`src/rtl/reaction_timer_core_pkg.sv`:
```
// Shared definitions for the reaction-timer measuring stage: result codes,
// FSM encoding, BCD limits and the LFSR step function.
package reaction_timer_core_pkg;

  localparam logic [3:0] ST_TIMING  = 4'd2;
  localparam logic [3:0] ST_HIT     = 4'd3;
  localparam logic [3:0] ST_FAULT   = 4'd4;
  localparam logic [3:0] ST_TIMEOUT = 4'd5;

  localparam logic [3:0] BCD_MAX = 4'd9;

  typedef enum logic [2:0] {
    S_IDLE    = 3'd0,
    S_TIMING  = 3'd1,
    S_HIT     = 3'd2,
    S_FAULT   = 3'd3,
    S_TIMEOUT = 3'd4
  } state_e;

  // 16-bit Fibonacci LFSR, taps 16,14,13,11; a maximal sequence never reaches 0.
  function automatic logic [15:0] lfsr_next(input logic [15:0] s);
    return {s[14:0], s[15] ^ s[13] ^ s[12] ^ s[10]};
  endfunction

endpackage

```
`src/rtl/reaction_timer_core_bcd_counter_chain.sv`:
```
// Packed BCD up-counter with ripple carry that saturates at all 9s.
module bcd_counter_chain
  import reaction_timer_core_pkg::*;
#(
  parameter int DIGITS = 4
) (
  input  logic                clk,
  input  logic                rst,
  input  logic                clr,
  input  logic                inc,
  output logic [4*DIGITS-1:0] q,
  output logic                sat
);

  logic [4*DIGITS-1:0] q_q;
  logic [4*DIGITS-1:0] q_d;
  logic                carry_s;
  logic                sat_s;

  // Saturation detect and ripple increment of the digit chain.
  always_comb begin
    q_d     = q_q;
    carry_s = 1'b1;
    sat_s   = 1'b1;
    for (int i = 0; i < DIGITS; i++) begin
      sat_s = sat_s && (q_q[4*i +: 4] == BCD_MAX);
    end
    if (clr) begin
      q_d = {(4*DIGITS){1'b0}};
    end else if (inc && !sat_s) begin
      for (int j = 0; j < DIGITS; j++) begin
        if (carry_s) begin
          if (q_q[4*j +: 4] == BCD_MAX) begin
            q_d[4*j +: 4] = 4'd0;
            carry_s       = 1'b1;
          end else begin
            q_d[4*j +: 4] = q_q[4*j +: 4] + 4'd1;
            carry_s       = 1'b0;
          end
        end else begin
          q_d[4*j +: 4] = q_q[4*j +: 4];
          carry_s       = 1'b0;
        end
      end
    end else begin
      q_d = q_q;
    end
  end

  // Counter state register.
  always_ff @(posedge clk) begin
    if (rst) begin
      q_q <= {(4*DIGITS){1'b0}};
    end else begin
      q_q <= q_d;
    end
  end

  assign q   = q_q;
  assign sat = sat_s;

endmodule

```
`src/rtl/reaction_timer_core.sv`:
```
// Measuring stage of the reaction-timer game: lights a random target, times
// the player's response in BCD and latches the outcome.
module reaction_timer_core
  import reaction_timer_core_pkg::*;
#(
  parameter int          TICK_DIV    = 50000,
  parameter int          DIGITS      = 4,
  parameter int          NUM_TARGETS = 8,
  parameter int          SW_WIDTH    = 10,
  parameter int          STRICT      = 1,
  parameter logic [15:0] LFSR_SEED   = 16'hACE1
) (
  input  logic                clk,
  input  logic                rst,
  input  logic                en,
  input  logic [SW_WIDTH-1:0] SW,
  output logic [SW_WIDTH-1:0] LEDR,
  output logic [4*DIGITS-1:0] elapsed,
  output logic [4*DIGITS-1:0] score,
  output logic                done,
  output logic [3:0]          out_state
);

  localparam int            PW         = $clog2(TICK_DIV);
  localparam int            TW         = $clog2(NUM_TARGETS);
  localparam logic [PW-1:0] PRESC_LAST = PW'(TICK_DIV - 1);

  state_e              state_q;
  logic [15:0]         lfsr_q;
  logic [TW-1:0]       target_q;
  logic [PW-1:0]       presc_q;
  logic [SW_WIDTH-1:0] ledr_q;
  logic [4*DIGITS-1:0] score_q;
  logic                done_q;
  logic [3:0]          out_state_q;

  logic [4*DIGITS-1:0] elapsed_s;
  logic                sat_s;
  logic                tick_s;
  logic                hit_s;
  logic                fault_s;
  logic                clr_s;
  logic                inc_s;
  logic [TW-1:0]       target_s;

  function automatic logic [SW_WIDTH-1:0] onehot(input logic [TW-1:0] idx);
    return {{(SW_WIDTH-1){1'b0}}, 1'b1} << idx;
  endfunction

  // Round conditions; a hit or fault suppresses the tick so the score is the
  // count as it stood before this edge.
  always_comb begin
    target_s = TW'(lfsr_q % 16'(NUM_TARGETS));
    tick_s   = (state_q == S_TIMING) && (presc_q == PRESC_LAST);
    hit_s    = (state_q == S_TIMING) && (SW == ledr_q);
    fault_s  = (STRICT != 0) && (state_q == S_TIMING) &&
               (SW != {SW_WIDTH{1'b0}}) && (SW != ledr_q);
    clr_s    = (state_q == S_IDLE) || !en;
    inc_s    = en && tick_s && !hit_s && !fault_s;
  end

  bcd_counter_chain #(
    .DIGITS(DIGITS)
  ) u_bcd (
    .clk (clk),
    .rst (rst),
    .clr (clr_s),
    .inc (inc_s),
    .q   (elapsed_s),
    .sat (sat_s)
  );

  // Round FSM with LFSR, prescaler and all registered outputs.
  always_ff @(posedge clk) begin
    if (rst) begin
      state_q     <= S_IDLE;
      lfsr_q      <= LFSR_SEED;
      target_q    <= {TW{1'b0}};
      presc_q     <= {PW{1'b0}};
      ledr_q      <= {SW_WIDTH{1'b0}};
      score_q     <= {(4*DIGITS){1'b0}};
      done_q      <= 1'b0;
      out_state_q <= ST_TIMING;
    end else begin
      lfsr_q <= lfsr_next(lfsr_q);
      done_q <= 1'b0;
      case (state_q)
        S_IDLE: begin
          presc_q     <= {PW{1'b0}};
          out_state_q <= ST_TIMING;
          if (en) begin
            target_q <= target_s;
            ledr_q   <= onehot(target_s);
            state_q  <= S_TIMING;
          end else begin
            ledr_q <= {SW_WIDTH{1'b0}};
          end
        end
        S_TIMING: begin
          if (!en) begin
            state_q <= S_IDLE;
            ledr_q  <= {SW_WIDTH{1'b0}};
            presc_q <= {PW{1'b0}};
          end else if (hit_s) begin
            state_q     <= S_HIT;
            score_q     <= elapsed_s;
            done_q      <= 1'b1;
            out_state_q <= ST_HIT;
            ledr_q      <= {SW_WIDTH{1'b0}};
          end else if (fault_s) begin
            state_q     <= S_FAULT;
            score_q     <= elapsed_s;
            done_q      <= 1'b1;
            out_state_q <= ST_FAULT;
            ledr_q      <= {SW_WIDTH{1'b0}};
          end else if (tick_s && sat_s) begin
            state_q     <= S_TIMEOUT;
            score_q     <= elapsed_s;
            done_q      <= 1'b1;
            out_state_q <= ST_TIMEOUT;
            ledr_q      <= {SW_WIDTH{1'b0}};
          end else if (tick_s) begin
            presc_q <= {PW{1'b0}};
          end else begin
            presc_q <= presc_q + PW'(1);
          end
        end
        S_HIT, S_FAULT, S_TIMEOUT: begin
          ledr_q <= {SW_WIDTH{1'b0}};
          if (!en) begin
            state_q     <= S_IDLE;
            out_state_q <= ST_TIMING;
          end else begin
            state_q <= state_q;
          end
        end
        default: begin
          state_q     <= S_IDLE;
          ledr_q      <= {SW_WIDTH{1'b0}};
          presc_q     <= {PW{1'b0}};
          out_state_q <= ST_TIMING;
        end
      endcase
    end
  end

  assign LEDR      = ledr_q;
  assign elapsed   = elapsed_s;
  assign score     = score_q;
  assign done      = done_q;
  assign out_state = out_state_q;

endmodule
```
`config.mk`:
```
export PLATFORM = asap7
export DESIGN_NAME = reaction_timer_core
export DESIGN_NICKNAME = d
export VERILOG_FILES = /design/src/rtl/reaction_timer_core_pkg.sv /design/src/rtl/reaction_timer_core_bcd_counter_chain.sv /design/src/rtl/reaction_timer_core.sv
export SDC_FILE = /design/constraint.sdc
export NUM_CORES = 1
export LEC_CHECK = 0
export BUFFER_PORTS_ARGS = -buffer_cell BUFx2_ASAP7_75t_R
export CAP_MARGIN = 0
export CORE_UTILIZATION = 58
export CORNER = WC
export DETAILED_ROUTE_END_ITERATION = 10
export HOLD_SLACK_MARGIN = 10.0
export PLACE_DENSITY = 0.91
export SETUP_SLACK_MARGIN = 15.0
export SLEW_MARGIN = 30
export SYNTH_ARGS = -nofsm -noshare
export SYNTH_HDL_FRONTEND = slang
export SYNTH_SLANG_ARGS = --single-unit
```
`constraint.sdc`:
```
# times in ps, capacitances in fF
create_clock -name clk -period 740 [get_ports clk]
set_clock_uncertainty 20 [all_clocks]
set_input_delay 37 -clock clk [delete_from_list [all_inputs] [get_ports clk]]
set_output_delay 37 -clock clk [all_outputs]
set_load 10 [all_outputs]
```
==> impl_metrics.tcl, run 1 <==
set metrics [dict create \
    final.setup.tns_ps 0 \
    critical_path.startpoint_type "flop" \
    setup_viol 0 \
    worst-path-max-fanout 14 \
    die_area_um2 148 \
    routed_wl_um 1090 \
    cts_setup_buffers 0 \
    avgSynthCellArea_um2 0.129 \
    r2r_start "LEDR[4]" \
    powerDensity_nw_per_um2 3010 \
    power.internal_uw 142 \
    post-route-cell-area_um2 64.3 \
    reg2reg_depth 7 \
    drive_gt1_share_pct 37.4 \
    netSwitchingFraction_pct 26.2 \
    clock_latency_ps 101 \
    routedWlPerCell_um 1.89 \
    ys_ff_latch 79 \
    cts_made_buffers 9 \
    portBuffers 56 \
    synth_top_flop_cell "DFFHQNx1" \
    row_count 37 \
    initial_utilization_pct 59.5 \
    crit_chain "XNOR2x1 -> OR5x1 -> OAI21x1 -> AO211x2 -> AND2x2 -> OA21x2 -> AND3x1" \
    wl_m3_um 550 \
    grt_max_degree 26 \
    final_cell_mix "79 x DFFHQNx1, 74 x BUFx2, 46 x INVx1, 39 x OR3x1, 26 x NOR2x1" \
    gp_congestion 0.567 \
    p_clk_share_pct 32.4 \
    p_sw_uw 50.7 \
    core-area_um2 101 \
    r2r_end "presc_q[8]" \
    netlist_area_um2 60.0 \
    area_delta_synth_final_pct 7.04 \
    cap_violations 0 \
    cpPeakStageDelay_ps 108 \
    worstPathArrival_ps 652 \
    die_w_um 12.2 \
    grt_overflow 0 \
    syn_inst 465 \
    run_status "finished, final reports clean" \
    grt_usage_pct 9.08 \
    yosysWarnings 1 \
    drc 0 \
    drt_iter0_drc 91 \
    cts_tree "built" \
    layout_commonest_cell "DFFHQNx1" \
    fmax_mhz 1680 \
    slew_headroom_pct 35.7 \
    crit_family "compound AO/OA/AOI/OAI gates" \
    final_hold_viol_count 0 \
    grt_pass1_wl_um 1770 \
    cp_slowest_cell "DFFHQNx1" \
    rsz0062_at_grt "false" \
    antennaDiodeCount 0 \
    cts_root_buf "BUFx2" \
    grt_pass1_vias 3887 \
    drtAntennaViolNets 0 \
    worstSetupPathDepth 7 \
    clockBufferDepth 2 \
    hold_path_class "in2reg" \
    drt-pass1-iter-count 3 \
    period_share_pct 80.3 \
    dpl_cell_area_um2 62.2 \
    comb_power_share_pct 13.4 \
    pwr-share-seq_pct 54.2 \
    seq_area_frac_synth_pct 38.4 \
    num_vias 4078 \
    ys_types 39 \
    critical_path.endpoint "presc_q[8]" \
    critPathRequiredTime_ps 798 \
    pin_count 60 \
    irDropWorstVdd_v 0.00194 \
    htree_levels 3 \
    critPathLaunch "LEDR[4]" \
    viasPerCell 7.07 \
    cp_num_buf_inv 0 \
    rrSetupSlack_ps 146 \
    finalMaxSlewViolations 0 \
    die_y_um 12.2 \
    async_flop_share_pct 0 \
    m2_length_um 391 \
    crit_type "reg2reg" \
    clk_pin_slew_ps 58 \
    clock-sinks 79 \
    final_nets 512 \
    hpwl_um 799 \
    crit_path_end_kind "flop" \
    wl_m4_um 119 \
    period_needed_ps 594 \
    worst-slew-pin-transition_ps 206 \
    power.leakage_nw 841 \
]
## synthesized netlist by cell type, types with 4 or more instances
| cell | instances | share of area, % |
|---|---|---|
| OR4x1 | 11 | 1.9 |
| XNOR2x2 | 9 | 2.4 |
| XNOR2x1 | 5 | 1.5 |
| OR2x2 | 11 | 1.6 |
| BUFx6f | 12 | 2.9 |
| OA211x2 | 25 | 4.9 |
| XOR2x2 | 4 | 1.1 |
| AOI21x1 | 9 | 1.7 |
| OA21x2 | 18 | 3.1 |
| INVx1 | 47 | 3.4 |
| AO21x1 | 21 | 3.1 |
| AND3x1 | 16 | 2.3 |
| NOR2x1 | 26 | 3.8 |
| NAND2x1 | 23 | 3.4 |
| AO32x1 | 5 | 0.97 |
| OR5x1 | 9 | 1.7 |
| DFFHQNx1 | 79 | 38 |
| AND2x2 | 18 | 2.6 |
| OR3x1 | 39 | 5.7 |
| NOR3x1 | 6 | 1.6 |
| OAI21x1 | 10 | 1.9 |
| BUFx2 | 29 | 3.5 |
| INVx2 | 7 | 0.68 |
## flip-flops by register name, summed over array words and instances, names as in the netlist
register / count
state_q: 3
u_bcd.q: 16
LEDR: 8
score: 16
lfsr_q: 16
out_state: 3
done: 1
presc_q: 16
## metal layers
metal | vias to the layer above | global-route usage (%) | share of wire (%)
M7 | - | 0 | 0
M6 | 0 | 0 | 0
M5 | 0 | 2.63 | 2.7
M4 | 36 | 3.26 | 11
M3 | 254 | 19.0 | 50
M2 | 2180 | 19.3 | 36
M1 | 1608 | - | -
## power groups by stage
stage	clock, mW	sequential (mW)	combinational, mW
after floorplan	0	0.108	0.0244
after global placement	0	0.109	0.0249
after detailed placement	0	0.109	0.0254
after CTS	0.0636	0.105	0.0259
after global routing	0.0665	0.105	0.0270
final	0.0628	0.105	0.0259
## cell type report
cell class,count,area (µm²)
tie,3,0.131
clock inverter,1,0.0729
fill,515,36.6
clock buffer,14,1.60
timing repair buffer,67,4.99
tap,74,2.16
multi-input combinational,281,29.5
inverter,58,2.81
sequential,79,23.0
## timing repair
action / in CTS / in global routing
resized for setup: 0 / 0
hold buffers: 5 / 1
endpoints found under the hold margin: 6 / 1
## worst min path at each step
stage / from / end / slack [ps] / depth (start not counted)
global placement: lfsr_q[14] / lfsr_q[15] / 48 / 1
global route: SW[8] / out_state[0] / 13 / 5
floorplan: lfsr_q[9] / lfsr_q[10] / 47 / 1
CTS: en / out_state[0] / 15 / 5
finish: SW[9] / out_state[0] / 23 / 5
detailed placement: lfsr_q[14] / lfsr_q[15] / 48 / 1
## kinds of logic (layout without fill, tap and decap cells)
| family | Yosys count | in the layout | synth area share [%] |
|---|---|---|---|
| compound gates | 94 | 94 | 17.6 |
| other cells | 1 | 3 | 0.0729 |
| simple gates | 169 | 169 | 26.6 |
| flops | 79 | 79 | 38.4 |
| buf+inv | 104 | 140 | 12.5 |
| xor+xnor | 18 | 18 | 4.93 |
## through the flow
step / worst slack, ps / power, mW / util (%) / hold slack, ps / std cells
2_1_floorplan: 149 / 0.133 / - / 47.4 / 467
3_3_place_gp: 171 / 0.134 / 61.3 / 48.1 / 553
3_5_place_dp: 161 / 0.134 / 61.6 / 48.4 / 556
4_1_cts: 152 / 0.194 / 63.6 / 14.5 / 576
5_1_grt: 133 / 0.199 / 63.7 / 12.8 / 577
6_report: 146 / 0.194 / 63.7 / 23.5 / 577
## worst reg2reg max path, delay by kind of cell (launching register included)
kind / cells / stage delay [ps]
AO/OA/AOI/OAI: 3 / 206
AND/OR/NAND/NOR: 3 / 197
flip-flops: 1 / 108
XOR/XNOR: 1 / 43
No activity file was read; power rests on OpenSTA's default activity.
==> run 2: changes to the inputs <==
Settings changed: CORE_UTILIZATION 58 to 53, PLACE_DENSITY 0.91 to 0.88.
Clock period 740 ps to 540 ps, I/O delays scaled along.
==> run 2 against run 1 <==
Flip-flop and latch count stayed put; sequential power is 36% higher; hold slack worse by 6.6 ps; highest routed layer unchanged; critical path depth is 1 higher; via count is 8.5% higher.
==> impl_metrics.tcl, run 2 (synthesized netlist as in run 1, its figures left out) <==
set metrics [dict create \
    crit_type "reg2reg" \
    cts_made_buffers 9 \
    fmax_mhz 1890 \
    die_area_um2 160 \
    grt_overflow 0 \
    critPathRequiredTime_ps 599 \
    dpl_cell_area_um2 65.5 \
    pwr-share-seq_pct 57.5 \
    grt_pass1_vias 4286 \
    crit_chain "OR2x2 -> OR5x1 -> OR4x1 -> AO211x2 -> BUFx3 -> NOR2x1 -> AND3x1 -> OA21x2" \
    powerDensity_nw_per_um2 3580 \
    portBuffers 56 \
    grt_pass1_wl_um 1910 \
    netSwitchingFraction_pct 28.1 \
    fin_cells 649 \
    area_delta_synth_final_pct 16.2 \
    p_clk_share_pct 27.7 \
    setup_viol 0 \
    gp_congestion 0.590 \
    worst-slew-pin-transition_ps 192 \
    period_needed_ps 529 \
    finalMaxSlewViolations 0 \
    cpPeakStageDelay_ps 94 \
    initial_utilization_pct 53.9 \
    antennaDiodeCount 0 \
    grt_max_degree 30 \
    final_cell_mix "133 x BUFx2, 79 x DFFHQNx1, 42 x INVx1, 39 x OR3x1, 26 x NOR2x1" \
    fill_cells 538 \
    multiInputGateArea_um2 30.1 \
    p_sw_uw 70.0 \
    die_y_um 12.6 \
    cts_root_buf "BUFx2" \
    clock_latency_ps 99 \
    cp_num_buf_inv 1 \
    clockBufferDepth 2 \
    final_nets 580 \
    power.internal_uw 179 \
    irDropWorstVdd_v 0.00151 \
    routed_wl_um 1210 \
    num_vias 4426 \
    comb_power_share_pct 14.9 \
    worst-path-max-fanout 6 \
    cap_violations 0 \
    core-area_um2 111 \
    rsz0062_at_grt "true" \
    htree_levels 3 \
    final.setup.tns_ps 0 \
    period_share_pct 97.9 \
    cts_tree "built" \
    row_count 39 \
    drtAntennaViolNets 0 \
    cp_slowest_cell "DFFHQNx1" \
    layout_commonest_cell "BUFx2" \
    viasPerCell 6.82 \
    pin_count 60 \
    seqCellArea_um2 23.0 \
    dp.cells 603 \
    holdWs_ps 16.9 \
    run_status "finished, final reports clean" \
    clk_pin_slew_ps 57 \
    clock-sinks 79 \
    crit_family "simple AND/OR/NAND/NOR gates" \
    crit_path_end_kind "flop" \
    drt-pass1-iter-count 4 \
    drt_iter0_drc 99 \
    die_w_um 12.6 \
    final_hold_viol_count 0 \
    slew_headroom_pct 39.9 \
    power.leakage_nw 966 \
    hold_path_class "in2reg" \
    grt_usage_pct 9.03 \
    drive_gt1_share_pct 45.9 \
    drc 0 \
    worstPathArrival_ps 588 \
    hpwl_um 881 \
    post-route-cell-area_um2 69.8 \
    critical_path.startpoint_type "flop" \
    routedWlPerCell_um 1.87 \
]
## run 2: metal layers
layer	routed length (µm)	vias up	track usage [%]
M4	114	42	2.42
M5	37	0	3.21
M6	0	0	0
M1	-	1746	-
M3	636	285	19.8
M7	0	-	0
M2	424	2353	18.3
## run 2: final timing paths
check	start	to	slack [ps]	cells past startpoint
max reg2reg	presc_q[8]	u_bcd.q[1]	11	8
min	SW[8]	out_state[1]	17	5
min reg2reg	lfsr_q[4]	lfsr_q[5]	40	1
max	presc_q[8]	u_bcd.q[1]	11	8
## run 2: what timing repair did
item / 4_1_cts / 5_1_grt
gates resized for setup: 1 / 6
pin swaps: 3 / 8
endpoints found under the hold margin: 11 / 0
setup endpoints to repair: 16 / 40
gates cloned: 1 / 0
hold buffers: 7 / 0
setup buffers: 12 / 11
## run 2: final cells by class
cell class	instances	share of cell area [%]
Clock buffer	13	1.55
Clock inverter	2	0.251
Inverter	58	4.14
Tap cell	78	3.26
Sequential cell	79	33.0
Tie cell	3	0.188
Timing Repair Buffer	134	14.5
Multi-Input combinational cell	282	43.1
## run 2: power by group through the flow
stage / Clock, mW / Combinational (mW) / Sequential, mW
after CTS: 0.0690 / 0.0366 / 0.143
after global placement: 0 / 0.0353 / 0.149
final: 0.0691 / 0.0371 / 0.143
after detailed placement: 0 / 0.0357 / 0.149
after floorplan: 0 / 0.0339 / 0.148
after global routing: 0.0739 / 0.0385 / 0.144
## run 2: per-stage QoR
stage / utilization (%) / total power, mW / setup slack [ps]
6_report: 62.6 / 0.250 / 11.2
5_1_grt: 62.6 / 0.256 / 2.68
4_1_cts: 61.5 / 0.249 / 13.0
3_5_place_dp: 58.8 / 0.185 / 10.0
3_3_place_gp: 58.8 / 0.184 / 17.6
2_1_floorplan: - / 0.182 / -20.7
## run 2: worst register-to-register path, stage delays in order (launching register included)
cell and delay, ps:
DFFHQNx1 94, OR2x2 46, OR5x1 67, OR4x1 78
AO211x2 59, BUFx3 40, NOR2x1 31, AND3x1 43
OA21x2 31
==> run 3: changes to the inputs <==
Settings changed: PLACE_DENSITY 0.88 to 0.78.
==> run 3 against run 2 <==
Sequential power barely moved; final cell count decreased by 0.62%; total power up 9.5%; setup slack gained 8.8 ps; core utilization grew 0.39 points; largest cell class unchanged.
==> impl_metrics.tcl, run 3 (synthesized netlist as in run 1, its figures left out) <==
set metrics [dict create \
    fmax_mhz 1920 \
    clk_pin_slew_ps 59 \
    routed_wl_um 1190 \
    area_delta_synth_final_pct 17.0 \
    cts_root_buf "BUFx2" \
    slew_headroom_pct 35.7 \
    cp_slowest_cell "DFFHQNx1" \
    final_nets 575 \
    portBuffers 56 \
    setup_viol 0 \
    rsz0062_at_grt "true" \
    drive_gt1_share_pct 45.7 \
    clockBufferDepth 2 \
    cap_violations 0 \
    grt_pass1_wl_um 1880 \
    final_cell_mix "129 x BUFx2, 79 x DFFHQNx1, 43 x INVx1, 39 x OR3x1" \
    layout_commonest_cell "BUFx2" \
    grt_pass1_vias 4066 \
    num_vias 4373 \
    initial_utilization_pct 53.9 \
    cts_tree "built" \
    post-route-cell-area_um2 70.2 \
    grt_usage_pct 8.85 \
    critical_path.startpoint_type "flop" \
    cpPeakStageDelay_ps 106 \
    multiInputGateArea_um2 30.2 \
    routedWlPerCell_um 1.84 \
    row_count 39 \
    core-area_um2 111 \
    grt_overflow 0 \
    clock-sinks 79 \
    drt_iter0_drc 77 \
    drc 0 \
    crit_type "reg2reg" \
    dpl_cell_area_um2 65.1 \
    powerDensity_nw_per_um2 3890 \
    final_hold_viol_count 0 \
    hpwl_um 845 \
    drt-pass1-iter-count 4 \
    r2r_start "presc_q[0]" \
    fill_cells 543 \
    final.setup.tns_ps 0 \
    antennaDiodeCount 0 \
    worstPathArrival_ps 571 \
    worst-path-max-fanout 4 \
    die_y_um 12.6 \
    seqCellArea_um2 23.0 \
    viasPerCell 6.78 \
    critPathRequiredTime_ps 591 \
    drtAntennaViolNets 0 \
    period_needed_ps 520 \
    pin_count 60 \
    path_common_cell "OR3x1" \
    clock_latency_ps 99 \
    critPathLaunch "presc_q[0]" \
    hold_path_class "in2reg" \
    die_area_um2 160 \
    power.leakage_nw 981 \
    run_status "finished, final reports clean" \
    worst-slew-pin-transition_ps 206 \
    final_core_util_pct 63.0 \
    crit_chain "OR5x1 -> OR2x2 -> OR3x1 -> OR3x1 -> AO21x2 -> OR3x1 -> AOI21x1" \
    period_share_pct 96.3 \
    crit_path_end_kind "flop" \
    gp_congestion 0.581 \
    die_w_um 12.6 \
    cts_made_buffers 9 \
    grt_max_degree 37 \
    finalMaxSlewViolations 0 \
    htree_levels 3 \
    irDropWorstVdd_v 0.00186 \
    min-delay-start "SW[1]" \
]
run 3: cell types whose count changed in the layout (fill, tap and decap cells not counted), sizes merged:
cell | before | now
BUF | 147 | 145
INV | 60 | 58
run 3: final cells by class:
type / instances / share of cell area (%)
multi-input cells: 282 / 43.0
flip-flops and latches: 79 / 32.8
repair buffers: 129 / 14.0
inverters: 58 / 4.09
well taps: 78 / 3.24
clock buffers: 16 / 2.68
tie cells: 3 / 0.187
run 3: metal layers:
layer | vias to the layer above | wire, µm | track usage, %
M7 | - | 0 | 0
M6 | 0 | 0 | 0
M5 | 0 | 29 | 2.70
M4 | 35 | 112 | 2.44
M3 | 282 | 597 | 18.2
M2 | 2318 | 446 | 19.7
M1 | 1738 | - | -
run 3: critical path, delay by kind of cell, from the launching register on:
| kind | cells | cell delay, ps |
|---|---|---|
| compound gates | 2 | 72 |
| flops | 1 | 106 |
| simple gates | 5 | 293 |
run 3: path summary, 6_finish.rpt:
| kind | endpoint | cells after the start | slack (ps) |
|---|---|---|---|
| max | presc_q[11] | 7 | 20 |
| max reg2reg | presc_q[11] | 7 | 20 |
| min reg2reg | lfsr_q[15] | 1 | 38 |
| min | out_state[0] | 5 | 15 |
run 3: report_power, final:
part / switching (mW) / total (mW) / internal [mW]
logic: 0.0220 / 0.0370 / 0.0142
registers: 0.00279 / 0.143 / 0.140
clock network: 0.0453 / 0.0930 / 0.0477
run 3: timing repair:
item,in CTS,in global routing
resized for setup,2,6
hold endpoints to repair,16,0
pin swaps,5,17
hold buffers,6,0
cloned,1,0
endpoints found under the setup margin,20,33
setup buffers,11,15
run 3: per-stage QoR:
step	hold slack (ps)	setup WS, ps	instances	power, mW
after floorplan	47.4	-20.7	467	0.182
after global placement	48.4	16.4	596	0.184
after detailed placement	48.2	11.9	596	0.185
after CTS	10.3	14.6	630	0.273
after global routing	10.2	11.4	645	0.280
final	14.7	19.9	645	0.273
